**config.mk**
```make
export PLATFORM = asap7
export DESIGN_NAME = tinyalu_arbiter
export DESIGN_NICKNAME = d
export VERILOG_FILES = /design/src/rtl/tinyalu_arb_pkg.sv /design/src/rtl/tinyalu_rr_arb.sv /design/src/rtl/tinyalu_arbiter.sv
export SDC_FILE = /design/constraint.sdc
export NUM_CORES = 1
export LEC_CHECK = 0
export BUFFER_PORTS_ARGS = -buffer_cell BUFx4_ASAP7_75t_R
export CORE_UTILIZATION = 55
export CORNER = WC
export DETAILED_ROUTE_END_ITERATION = 6
export GPL_TIMING_DRIVEN = 1
export PLACE_DENSITY_LB_ADDON = 0.25
export SLEW_MARGIN = 10
export SYNTH_ARGS = -nofsm -noshare
export SYNTH_HDL_FRONTEND = slang
export SYNTH_HIERARCHICAL = 1
export SYNTH_MINIMUM_KEEP_SIZE = 0
export SYNTH_SLANG_ARGS = --single-unit
```
**constraint.sdc**
```tcl
# times in ps, capacitances in fF
create_clock -name clk -period 1390 [get_ports clk]
set_input_delay 139 -clock clk [delete_from_list [all_inputs] [get_ports clk]]
set_output_delay 139 -clock clk [all_outputs]
set_load 3 [all_outputs]
```
**src/rtl/tinyalu_arb_pkg.sv**
```systemverilog
// rtl/tinyalu_arb_pkg.sv - opcodes, FSM encoding and default latencies for the tinyalu arbiter
package tinyalu_arb_pkg;

    localparam logic [2:0] OP_NOP = 3'd0;
    localparam logic [2:0] OP_ADD = 3'd1;
    localparam logic [2:0] OP_AND = 3'd2;
    localparam logic [2:0] OP_XOR = 3'd3;
    localparam logic [2:0] OP_MUL = 3'd4;

    localparam int LAT_SINGLE_DEF = 1;
    localparam int LAT_MUL_DEF    = 3;

    typedef enum logic [1:0] {
        IDLE = 2'd0,
        EXEC = 2'd1,
        RESP = 2'd2
    } arb_state_t;

    function automatic logic op_uses_alu(input logic [2:0] op);
        return (op >= OP_ADD) && (op <= OP_MUL);
    endfunction

endpackage

```
**src/rtl/tinyalu_rr_arb.sv**
```systemverilog
// rtl/tinyalu_rr_arb.sv - combinational round-robin grant searching upward from rr_ptr
module tinyalu_rr_arb #(
    parameter int NUM_REQ = 4,
    localparam int PW = $clog2(NUM_REQ)
) (
    input  logic [NUM_REQ-1:0] req_valid,
    input  logic [PW-1:0]      rr_ptr,
    output logic               grant_any,
    output logic [PW-1:0]      grant_idx
);

    // Scanning from the far end down lets the nearest candidate win the last write.
    always_comb begin
        grant_any = 1'b0;
        grant_idx = '0;
        for (int k = NUM_REQ - 1; k >= 0; k--) begin
            if (req_valid[(int'(rr_ptr) + k) % NUM_REQ]) begin
                grant_any = 1'b1;
                grant_idx = PW'((int'(rr_ptr) + k) % NUM_REQ);
            end
        end
    end

endmodule

```
**src/rtl/tinyalu_arbiter.sv**
```systemverilog
// rtl/tinyalu_arbiter.sv - round-robin sharing of one tinyalu; TINYALU_ARB_DONE_CHECK_EN flags missing alu_done
module tinyalu_arbiter
    import tinyalu_arb_pkg::*;
#(
    parameter int NUM_REQ    = 4,
    parameter int LAT_SINGLE = LAT_SINGLE_DEF,
    parameter int LAT_MUL    = LAT_MUL_DEF
) (
    input  logic                 clk,
    input  logic                 reset_n,
    input  logic [NUM_REQ-1:0]   req_valid,
    output logic [NUM_REQ-1:0]   req_ready,
    input  logic [8*NUM_REQ-1:0] req_a,
    input  logic [8*NUM_REQ-1:0] req_b,
    input  logic [3*NUM_REQ-1:0] req_op,
    output logic [NUM_REQ-1:0]   rsp_valid,
    output logic [15:0]          rsp_result,
    output logic                 rsp_err,
    output logic [7:0]           alu_a,
    output logic [7:0]           alu_b,
    output logic [2:0]           alu_op,
    output logic                 alu_start,
    input  logic                 alu_done,
    input  logic [15:0]          alu_result,
    output logic                 busy
);

    localparam int PW = $clog2(NUM_REQ);
    localparam int CW = $clog2(LAT_MUL + 2);

    arb_state_t    state, next_state;
    logic [PW-1:0] rr_ptr, gnt_q, grant_idx;
    logic          grant_any;
    logic [7:0]    a_q, b_q;
    logic [2:0]    op_q;
    logic [CW-1:0] cnt, lat;
    logic [15:0]   res_q;
    logic          err_q;
    logic          uses_alu, exec_last, done_err;

    tinyalu_rr_arb #(.NUM_REQ(NUM_REQ)) u_rr_arb (
        .req_valid (req_valid),
        .rr_ptr    (rr_ptr),
        .grant_any (grant_any),
        .grant_idx (grant_idx)
    );

    // No-op/illegal ops take a zero-length EXEC pass with the ALU untouched,
    // which gives them their two-cycle accept-to-response latency.
    assign uses_alu  = op_uses_alu(op_q);
    assign lat       = (op_q == OP_MUL) ? CW'(LAT_MUL) : (uses_alu ? CW'(LAT_SINGLE) : '0);
    assign exec_last = (cnt == lat);

`ifdef TINYALU_ARB_DONE_CHECK_EN
    assign done_err = uses_alu && !alu_done;
`else
    logic unused_alu_done;
    assign unused_alu_done = alu_done;
    assign done_err        = 1'b0;
`endif

    always_ff @(posedge clk) begin
        if (!reset_n) state <= IDLE;
        else          state <= next_state;
    end

    always_comb begin
        next_state = state;
        case (state)
            IDLE:    if (grant_any) next_state = EXEC;
            EXEC:    if (exec_last) next_state = RESP;
            RESP:    next_state = IDLE;
            default: next_state = IDLE;
        endcase
    end

    always_ff @(posedge clk) begin
        if (!reset_n) begin
            rr_ptr <= '0;
            gnt_q  <= '0;
            a_q    <= '0;
            b_q    <= '0;
            op_q   <= '0;
            cnt    <= '0;
            res_q  <= '0;
            err_q  <= 1'b0;
        end else begin
            case (state)
                IDLE: if (grant_any) begin
                    gnt_q <= grant_idx;
                    a_q   <= req_a[{grant_idx, 3'b000} +: 8];
                    b_q   <= req_b[int'(grant_idx) * 3 * 8 / 3 +: 8];
                    op_q  <= req_op[int'(grant_idx) * 3 +: 3];
                    cnt   <= '0;
                end
                EXEC: begin
                    cnt <= cnt + CW'(1);
                    if (exec_last) begin
                        res_q <= uses_alu ? alu_result : 16'h0000;
                        err_q <= (op_q > OP_MUL) || done_err;
                    end
                end
                RESP: rr_ptr <= (int'(gnt_q) == NUM_REQ - 1) ? '0 : gnt_q + PW'(1);
                default: ;
            endcase
        end
    end

    always_comb begin
        req_ready  = '0;
        rsp_valid  = '0;
        rsp_result = 16'h0000;
        rsp_err    = 1'b0;
        alu_a      = 8'h00;
        alu_b      = 8'h00;
        alu_op     = 3'd0;
        alu_start  = 1'b0;
        case (state)
            IDLE: if (grant_any) req_ready[grant_idx] = 1'b1;
            EXEC: if (uses_alu) begin
                alu_a     = a_q;
                alu_b     = b_q;
                alu_op    = op_q;
                alu_start = (cnt < lat);
            end
            RESP: begin
                if (uses_alu) begin
                    alu_a  = a_q;
                    alu_b  = b_q;
                    alu_op = op_q;
                end
                rsp_valid[gnt_q] = 1'b1;
                rsp_result       = res_q;
                rsp_err          = err_q;
            end
            default: ;
        endcase
    end

    assign busy = (state != IDLE);

endmodule
```
==> reports/qor.txt, run 1 <==
post-placement cell count - 594
height of the chip - 11.26 um
DRC viols - 0
period utilisation layout - 57.12%
required time of the critical path - 1251 ps
mean instance size in the synthesized netlist - 0.1123 um^2
total nets after synthesis - 519
Final ANT Viol Nets - 0
CP max stage cell - DFFHQNx1_ASAP7_75t_R
most frequent cells after synthesis - 70 x INVx1_ASAP7_75t_R, 63 x OA211x2_ASAP7_75t_R, 47 x NAND2x1_ASAP7_75t_R
shortest clock period the worst path allows after layout - 794.0 ps
source of the worst hold timing path - b_q[6]
layout overhead on the synthesized area - 30.41%
arrival time worst endpoint - 655 ps
library cell occupying the most area in the post-synthesis netlist - DFFHQNx1_ASAP7_75t_R
effective utilization at floorplan - 55.66%
crit-path leading delay family - buffers and inverters
worst setup path start - state[0]
number of antenna repair diodes - 0
Worst Slack Setup Final - 596.0 ps
clock latency on the worst-skew pair - 82 ps
sinks on the clock net - 45
final layout net count - 634
global-route wire length before repair - 1.676 mm
Post-Layout Cell Count - 604
share of the yosys chip area belonging to registers - 27.81%
CTS tree - built
Hold Slack - 87.18 ps
count of buffers added by post-CTS timing repair for setup - 0
number of buffers inserted during clock tree synthesis - 5
count of port buffers added during placement - 143
clock slew at reported path FFs - 62 ps
post-CTS sizing - 0
Placer Congestion - 0.5368
number of core rows - 34
Unique masters post-synth - 31
Top-Level Pins - 145
wire length on M2 - 343 um
dominant register cell in the synthesized netlist - DFFHQNx1_ASAP7_75t_R
count of routing violations after the opening detailed-route iteration - 127
CP Max Fanout - 23
Max Clock Skew - 9.155 ps
overall routing resource usage - 10.04%
die width - 11.26 um
# fillers - 471
final sum of negative setup slack - 0 ps
hold buffer count at cts - 0
total of warnings raised by yosys - 33
path type of the worst min-delay path - register to register
Core Area - 84.77 um^2
M3 wire length - 459 um
overflow left after global routing - 0
ordered list of cells on the worst path - INVx1 -> AND2x2 -> OAI21x1 -> BUFx3 -> BUFx4f -> NOR2x1 -> BUFx4
startpoint of the most critical register-to-register path - rr_ptr[1]
outcome - complete, no violations
power per unit of standard cell area - 3107 nW/um^2
Critical Path Start Type - register
per-cell routed wire length - 1.704 um
total wirelength of the detailed-routed design - 1.029 mm
pins over their slew limit - 0
fraction of layout instances using a drive strength above 1 - 50.19%
unrepaired setup endpoints after global routing - no
depth of the CTS H-tree - 2
count of vias placed by the detailed router - 3999
synthesized cell area - 47.18 um^2
maximum number of pins on one net before global-route repair - 53
post-detailed-route via-to-cell ratio - 6.621
CP Buf/Inv Count - 4
Synth Instances - 420
detailed-routing iteration count for the pre-antenna-repair pass - 4
master cell of the clock root buffer - BUFx2_ASAP7_75t_R
Rel. slew slack - 23.24%
top-area cell type share of the netlist area - 27.81%
number of endpoints with negative hold slack in the final report - 0
Synth async-reset ratio - 0%
# setup viols final - 0
number of max-capacitance violations reported - 0
number of global-route vias before repair - 3917
achievable clock frequency - 1.260 GHz
max incr delay on CP - 193 ps
Worst Setup Slack post-DPL - 684.2 ps
cell with the most instances after synthesis - INVx1_ASAP7_75t_R
worst IR drop on VDD - 1.001 mV
total M4 wirelength after detailed routing - 160 um
type of the worst setup path - register to output pin
Pleak - 852.9 nW
CP Capture Type - output pin
post-DP HPWL - 794.5 um
Slew @ Worst Pin - 245.6 ps
leading cell types by total area after synthesis - DFFHQNx1_ASAP7_75t_R 28%, OA211x2_ASAP7_75t_R 16%, NAND2x1_ASAP7_75t_R 8.7%
floorplan die area - 126.8 um^2
flip-flop and latch count after synthesis - 45
Max clock buf depth - 2
## state kept, by name, indices dropped and copies added (netlist names)
register	cells
b_q	8
op_q	3
state	2
gnt_q	2
rr_ptr	2
err_q	1
cnt	3
a_q	8
res_q	16
## routing by layer
metal | part of all wire, % | vias to the layer above | track usage, %
M7 | 0 | - | 0
M6 | 0 | 0 | 0
M5 | 6.3 | 0 | 4.155
M4 | 16 | 65 | 6.684
M3 | 45 | 288 | 18.86
M2 | 33 | 2001 | 19.88
M1 | - | 1645 | -
## layout by cell type (no fill, tap or decap), drive strengths merged, types with 2 or more instances in the layout
cell,count
AND2,6
AND3,43
AO21,19
AOI21,2
AOI211,19
BUF,155
DFFHQN,45
INV,74
NAND2,47
NOR2,20
OA21,23
OA211,63
OAI21,3
OR2,3
OR3,6
OR4,3
## metrics by stage
step	instance area (um^2)	util, %	power (mW)
4_1_cts	61.32	72.34	0.1902
6_report	61.53	72.58	0.1912
5_1_grt	61.53	72.58	0.1987
3_5_place_dp	60.70	71.60	0.1770
2_1_floorplan	47.18	-	0.1639
3_3_place_gp	60.70	71.60	0.1762
## power by group
group	internal, mW	switching (mW)	leakage, nW
Combinational	0.0532	0.0615	722
Sequential	0.0506	0.0108	122
Clock	0.00470	0.00940	8.60
Total	0.109	0.0817	853
## final cells by class
class | count | area, um^2 | area share (%)
sequential | 45 | 13.12 | 21.33
inverter | 73 | 3.266 | 5.308
multi-input combinational | 262 | 27.50 | 44.69
tap | 68 | 1.983 | 3.223
clock buffer | 7 | 0.5540 | 0.9005
timing repair buffer | 148 | 15.03 | 24.43
clock inverter | 1 | 0.07290 | 0.1185
## worst register-to-register path: stages, from the launching register on
cell and delay, ps:
DFFHQNx1_ASAP7_75t_R 86, INVx1_ASAP7_75t_R 37, NAND2x1_ASAP7_75t_R 33, OA21x2_ASAP7_75t_R 36
OA211x2_ASAP7_75t_R 109, BUFx3_ASAP7_75t_R 142, NAND2x1_ASAP7_75t_R 43, OA211x2_ASAP7_75t_R 59
OA21x2_ASAP7_75t_R 41, AOI211x1_ASAP7_75t_R 21
## kinds of logic after synthesis
family	Yosys count	synth area share, %
xor gates and xnor gates	2	0.7108
AOI/OAI and AO/OA	130	32.94
DFF	45	27.81
and+or+nand+nor	129	24.35
adders and majority gates	1	0.2781
buffers and inverters	113	13.91
## final timing paths
path / end / cells after the start / slack, ps
max: alu_b[6] / 7 / 596
max reg2reg: b_q[3] / 9 / 755
min: b_q[6] / 1 / 87
min reg2reg: b_q[6] / 1 / 87
No activity file was read; power rests on OpenSTA's default activity.
==> inputs of run 2 (changes only) <==
--- a/config.mk
+++ b/config.mk
@@ -6,7 +6,7 @@
 export NUM_CORES = 1
 export LEC_CHECK = 0
 export BUFFER_PORTS_ARGS = -buffer_cell BUFx4_ASAP7_75t_R
-export CORE_UTILIZATION = 55
+export CORE_UTILIZATION = 51
 export CORNER = WC
 export DETAILED_ROUTE_END_ITERATION = 6
 export GPL_TIMING_DRIVEN = 1
==> constraint.sdc (replaced) <==
# times in ps, capacitances in fF
create_clock -name clk -period 830 [get_ports clk]
set_input_delay 83 -clock clk [delete_from_list [all_inputs] [get_ports clk]]
set_output_delay 83 -clock clk [all_outputs]
set_load 3 [all_outputs]
==> reports/qor.txt, run 2 (synthesized netlist as in run 1, its figures left out) <==
outcome - complete, no violations
type of the worst setup path - register to output pin
count of buffers added by post-CTS timing repair for setup - 0
Crit Reg-Reg Endpoint - b_q[1]
Max Clock Skew - 11.41 ps
CP Max Fanout - 22
count of routing violations after the opening detailed-route iteration - 76
worst setup path start - rr_ptr[1]
Max clock buf depth - 2
final sum of negative setup slack - 0 ps
Final ANT Viol Nets - 0
overall routing resource usage - 9.214%
Worst Slack Setup Final - 149.2 ps
Hold Slack - 51.79 ps
Pleak - 854.4 nW
achievable clock frequency - 1.469 GHz
period utilisation layout - 82.02%
Rel. slew slack - 18.04%
CTS tree - built
startpoint of the most critical register-to-register path - rr_ptr[1]
CP max stage cell - DFFHQNx1_ASAP7_75t_R
height of the chip - 11.62 um
largest registers - res_q x16, a_q x8, b_q x8
number of buffers inserted during clock tree synthesis - 5
depth of the critical timing path with buffers and inverters included - 8
shortest clock period the worst path allows after layout - 680.8 ps
required time of the critical path - 747 ps
post-detailed-route via-to-cell ratio - 6.584
master cell of the clock root buffer - BUFx2_ASAP7_75t_R
unrepaired setup endpoints after global routing - no
Critical Path Start Type - register
overflow left after global routing - 0
worst-case register-to-register setup slack - 255 ps
layout overhead on the synthesized area - 30.65%
maximum number of pins on one net before global-route repair - 67
most frequent standard cell in the layout excluding fill and tap cells - BUFx4_ASAP7_75t_R
fraction of layout instances using a drive strength above 1 - 50.19%
crit-path leading delay family - buffers and inverters
Slew @ Worst Pin - 262.3 ps
register bank with the most flops - res_q
Setup crit end - req_ready[1]
path type of the worst min-delay path - input pin to register
cell area after placement - 60.93 um^2
floorplan die area - 135.0 um^2
hold buffer count at cts - 0
die width - 11.62 um
highest-count cells in the layout ignoring fill and taps - 143 x BUFx4_ASAP7_75t_R, 70 x INVx1_ASAP7_75t_R, 63 x OA211x2_ASAP7_75t_R
post-placement cell count - 598
ordered list of cells on the worst path - INVx1 -> AO21x1 -> AOI21x1 -> OA22x2 -> INVx1 -> BUFx2 -> AND3x1 -> BUFx4
number of endpoints with negative hold slack in the final report - 0
clock latency on the worst-skew pair - 86 ps
count of vias placed by the detailed router - 3990
per-cell routed wire length - 1.696 um
Final Cell Area - 61.64 um^2
count of port buffers added during placement - 143
# setup viols final - 0
DRC viols - 0
worst IR drop on VDD - 1.988 mV
post-DP HPWL - 804.9 um
number of global-route vias before repair - 3818
number of antenna repair diodes - 0
power per unit of standard cell area - 5178 nW/um^2
total wirelength of the detailed-routed design - 1.028 mm
effective utilization at floorplan - 52.24%
number of core rows - 35
Post-Layout Cell Count - 606
number of flip-flops under the largest register name - 16
clock slew at reported path FFs - 71 ps
CP Buf/Inv Count - 4
M3 wire length - 459 um
Core Area - 90.32 um^2
sinks on the clock net - 45
pins over their slew limit - 0
total M4 wirelength after detailed routing - 143 um
depth of the CTS H-tree - 2
max incr delay on CP - 88 ps
Placer Congestion - 0.5476
CP Capture Type - output pin
cell repeated most along the worst path - INVx1_ASAP7_75t_R
Top-Level Pins - 145
Worst Setup Slack post-DPL - 253.0 ps
number of cell instances on the worst register-to-register path - 9
final layout net count - 634
detailed-routing iteration count for the pre-antenna-repair pass - 4
arrival time worst endpoint - 598 ps
global-route wire length before repair - 1.676 mm
post-CTS sizing - 0
wire length on M2 - 371 um
number of max-capacitance violations reported - 0
==> run 2: cell count changes in the layout (fill, tap and decap cells not counted), sizes merged <==
cell  delta
BUF      -1
INV      +1
==> run 2: per-layer routing <==
metal / up-vias / share of wire, % / global-route usage, %
M7: - / 0 / 0
M6: 0 / 0 / 0
M5: 0 / 5.3 / 3.122
M4: 71 / 14 / 5.764
M3: 242 / 45 / 17.00
M2: 2032 / 36 / 19.51
M1: 1645 / - / -
==> run 2: area by class of cell <==
class / instances / area [um^2]
Clock buffer: 6 / 0.5686
Tap cell: 70 / 2.041
Multi-Input combinational cell: 262 / 27.50
Fill cell: 510 / 28.68
Inverter: 73 / 3.266
Sequential cell: 45 / 13.12
Timing Repair Buffer: 148 / 15.00
Clock inverter: 2 / 0.1458
==> run 2: worst min path at each step <==
stage,to,start,slack [ps],depth (start not counted)
CTS,res_q[0],alu_result[0],52,3
floorplan,a_q[3],a_q[3],86,1
finish,res_q[1],alu_result[1],52,3
global route,res_q[8],alu_result[8],45,3
global placement,a_q[0],a_q[0],89,1
detailed placement,b_q[4],b_q[4],88,1
==> run 2: worst register-to-register path: stages (launching register included) <==
cell and delay, ps:
DFFHQNx1_ASAP7_75t_R 88, INVx1_ASAP7_75t_R 36, NAND2x1_ASAP7_75t_R 31, OA21x2_ASAP7_75t_R 34
OA211x2_ASAP7_75t_R 75, BUFx5_ASAP7_75t_R 120, NAND2x1_ASAP7_75t_R 44, OA211x2_ASAP7_75t_R 57
OA21x2_ASAP7_75t_R 38, AOI211x1_ASAP7_75t_R 22
==> run 2: through the flow <==
step / power [mW] / util (%)
floorplan: 0.2742 / -
global placement: 0.2935 / 67.46
detailed placement: 0.2957 / 67.46
CTS: 0.3201 / 68.25
global route: 0.3317 / 68.25
finish: 0.3192 / 68.25
==> run 2: power by group <==
| group | switching, mW | internal [mW] |
|---|---|---|
| Clock | 0.0166 | 0.00969 |
| Combinational | 0.105 | 0.0873 |
| Sequential | 0.0154 | 0.0848 |
| Total | 0.137 | 0.182 |
==> inputs of run 3 (changes only) <==
==> constraint.sdc (replaced) <==
# times in ps, capacitances in fF
create_clock -name clk -period 689 [get_ports clk]
set_input_delay 68.9 -clock clk [delete_from_list [all_inputs] [get_ports clk]]
set_output_delay 68.9 -clock clk [all_outputs]
set_load 3 [all_outputs]
==> reports/qor.txt, run 3 (synthesized netlist as in run 1, its figures left out) <==
unrepaired setup endpoints after global routing - no
Worst Setup Slack post-DPL - 127.7 ps
largest registers - res_q x16, a_q x8, b_q x8
number of antenna repair diodes - 0
most frequent standard cell in the layout excluding fill and tap cells - BUFx4_ASAP7_75t_R
fin util - 68.26%
number of buffers inserted during clock tree synthesis - 5
Critical Path Start Type - register
height of the chip - 11.62 um
effective utilization at floorplan - 52.24%
register bank with the most flops - res_q
Worst Slack Setup Final - 71.88 ps
per-cell routed wire length - 1.697 um
achievable clock frequency - 1.620 GHz
worst IR drop on VDD - 2.008 mV
total M4 wirelength after detailed routing - 147 um
floorplan die area - 135.0 um^2
shortest clock period the worst path allows after layout - 617.1 ps
post-layout power - 0.3819 mW
ordered list of cells on the worst path - INVx1 -> AO21x1 -> AOI21x1 -> OA22x2 -> INVx2 -> NAND2x1 -> OR2x2 -> INVx1 -> BUFx4
DRC viols - 0
final layout net count - 635
count of port buffers added during placement - 143
number of endpoints with negative hold slack in the final report - 0
layout overhead on the synthesized area - 30.69%
post-detailed-route via-to-cell ratio - 6.463
hold buffer count at cts - 0
wire length on M2 - 360 um
master cell of the clock root buffer - BUFx2_ASAP7_75t_R
post-CTS sizing - 0
startpoint of the most critical register-to-register path - rr_ptr[1]
clock slew at reported path FFs - 67 ps
Crit Reg-Reg Endpoint - b_q[4]
sinks on the clock net - 45
CP Capture Type - output pin
Pleak - 854.0 nW
arrival time worst endpoint - 548 ps
die width - 11.62 um
Max Clock Skew - 9.797 ps
fraction of layout instances using a drive strength above 1 - 50.47%
outcome - complete, no violations
number of cell instances on the worst register-to-register path - 9
detailed-routing iteration count for the pre-antenna-repair pass - 2
depth of the CTS H-tree - 2
max incr delay on CP - 86 ps
post-placement cell count - 599
area of combinational cells with multiple inputs - 27.50 um^2
highest-count cells in the layout ignoring fill and taps - 143 x BUFx4_ASAP7_75t_R, 69 x INVx1_ASAP7_75t_R, 63 x OA211x2_ASAP7_75t_R
number of global-route vias before repair - 3858
type of the worst setup path - register to output pin
source of the worst hold timing path - alu_result[10]
# fillers - 521
worst setup path start - rr_ptr[1]
CP max stage cell - DFFHQNx1_ASAP7_75t_R
final sum of negative setup slack - 0 ps
number of core rows - 35
Post-Layout Cell Count - 607
count of vias placed by the detailed router - 3923
overflow left after global routing - 0
Core Area - 90.32 um^2
pins over their slew limit - 0
number of flip-flops under the largest register name - 16
FF/Latch Area - 13.12 um^2
Max clock buf depth - 2
CTS tree - built
Setup crit end - req_ready[0]
maximum number of pins on one net before global-route repair - 69
Top-Level Pins - 145
count of routing violations after the opening detailed-route iteration - 86
clock latency on the worst-skew pair - 84 ps
worst-case register-to-register setup slack - 154 ps
number of max-capacitance violations reported - 0
path type of the worst min-delay path - input pin to register
total wirelength of the detailed-routed design - 1.030 mm
M3 wire length - 466 um
power per unit of standard cell area - 6194 nW/um^2
cell repeated most along the worst path - INVx1_ASAP7_75t_R
period utilisation layout - 89.57%
Placer Congestion - 0.5484
CP Max Fanout - 22
required time of the critical path - 620 ps
overall routing resource usage - 9.291%
Slew @ Worst Pin - 153.5 ps
Final ANT Viol Nets - 0
Rel. slew slack - 52.04%
global-route wire length before repair - 1.687 mm
count of buffers added by post-CTS timing repair for setup - 0
# setup viols final - 0
post-DP HPWL - 818.2 um
-- run 3: cell types whose count changed in the layout (fill, tap and decap cells not counted), sizes merged --
cell  delta
BUF      +1
-- run 3: final cells by class --
cell class | instances | share of cell area, %
multi-input combinational | 262 | 44.60
timing repair buffer | 149 | 24.50
sequential | 45 | 21.28
inverter | 73 | 5.320
tap | 70 | 3.310
clock buffer | 6 | 0.7094
clock inverter | 2 | 0.2838
-- run 3: worst min-delay path by stage --
stage                      endpoint  depth (start not counted)
final                     res_q[10]                          3
after global routing      res_q[10]                          3
after CTS                 res_q[13]                          3
after detailed placement     b_q[1]                          1
after global placement       b_q[6]                          1
after floorplan              a_q[3]                          1
-- run 3: per-stage QoR --
stage | hold slack, ps | area, um^2
3_5_place_dp | 88.83 | 61.03
2_1_floorplan | 85.84 | 47.18
3_3_place_gp | 88.64 | 61.03
5_1_grt | 29.44 | 61.66
4_1_cts | 34.99 | 61.64
6_report | 37.12 | 61.66
-- run 3: routing by layer --
layer	part of all wire [%]	global-route usage, %	vias up
M1	-	-	1647
M2	35	19.17	1957
M3	45	17.38	254
M4	14	5.882	65
M5	5.3	3.336	0
M6	0	0	0
M7	0	0	-
-- run 3: critical path, delay by kind of cell, from the launching register on --
kind / cells / cell delay, ps
buffers and inverters: 4 / 158
AO/OA/AOI/OAI: 3 / 137
flip-flops: 1 / 86
AND/OR/NAND/NOR: 2 / 76
-- run 3: power by group --
part / switching, mW / internal, mW / leakage (nW)
logic: 0.126 / 0.106 / 723
registers: 0.0188 / 0.102 / 122
clock network: 0.0199 / 0.00830 / 8.49
total: 0.165 / 0.217 / 854
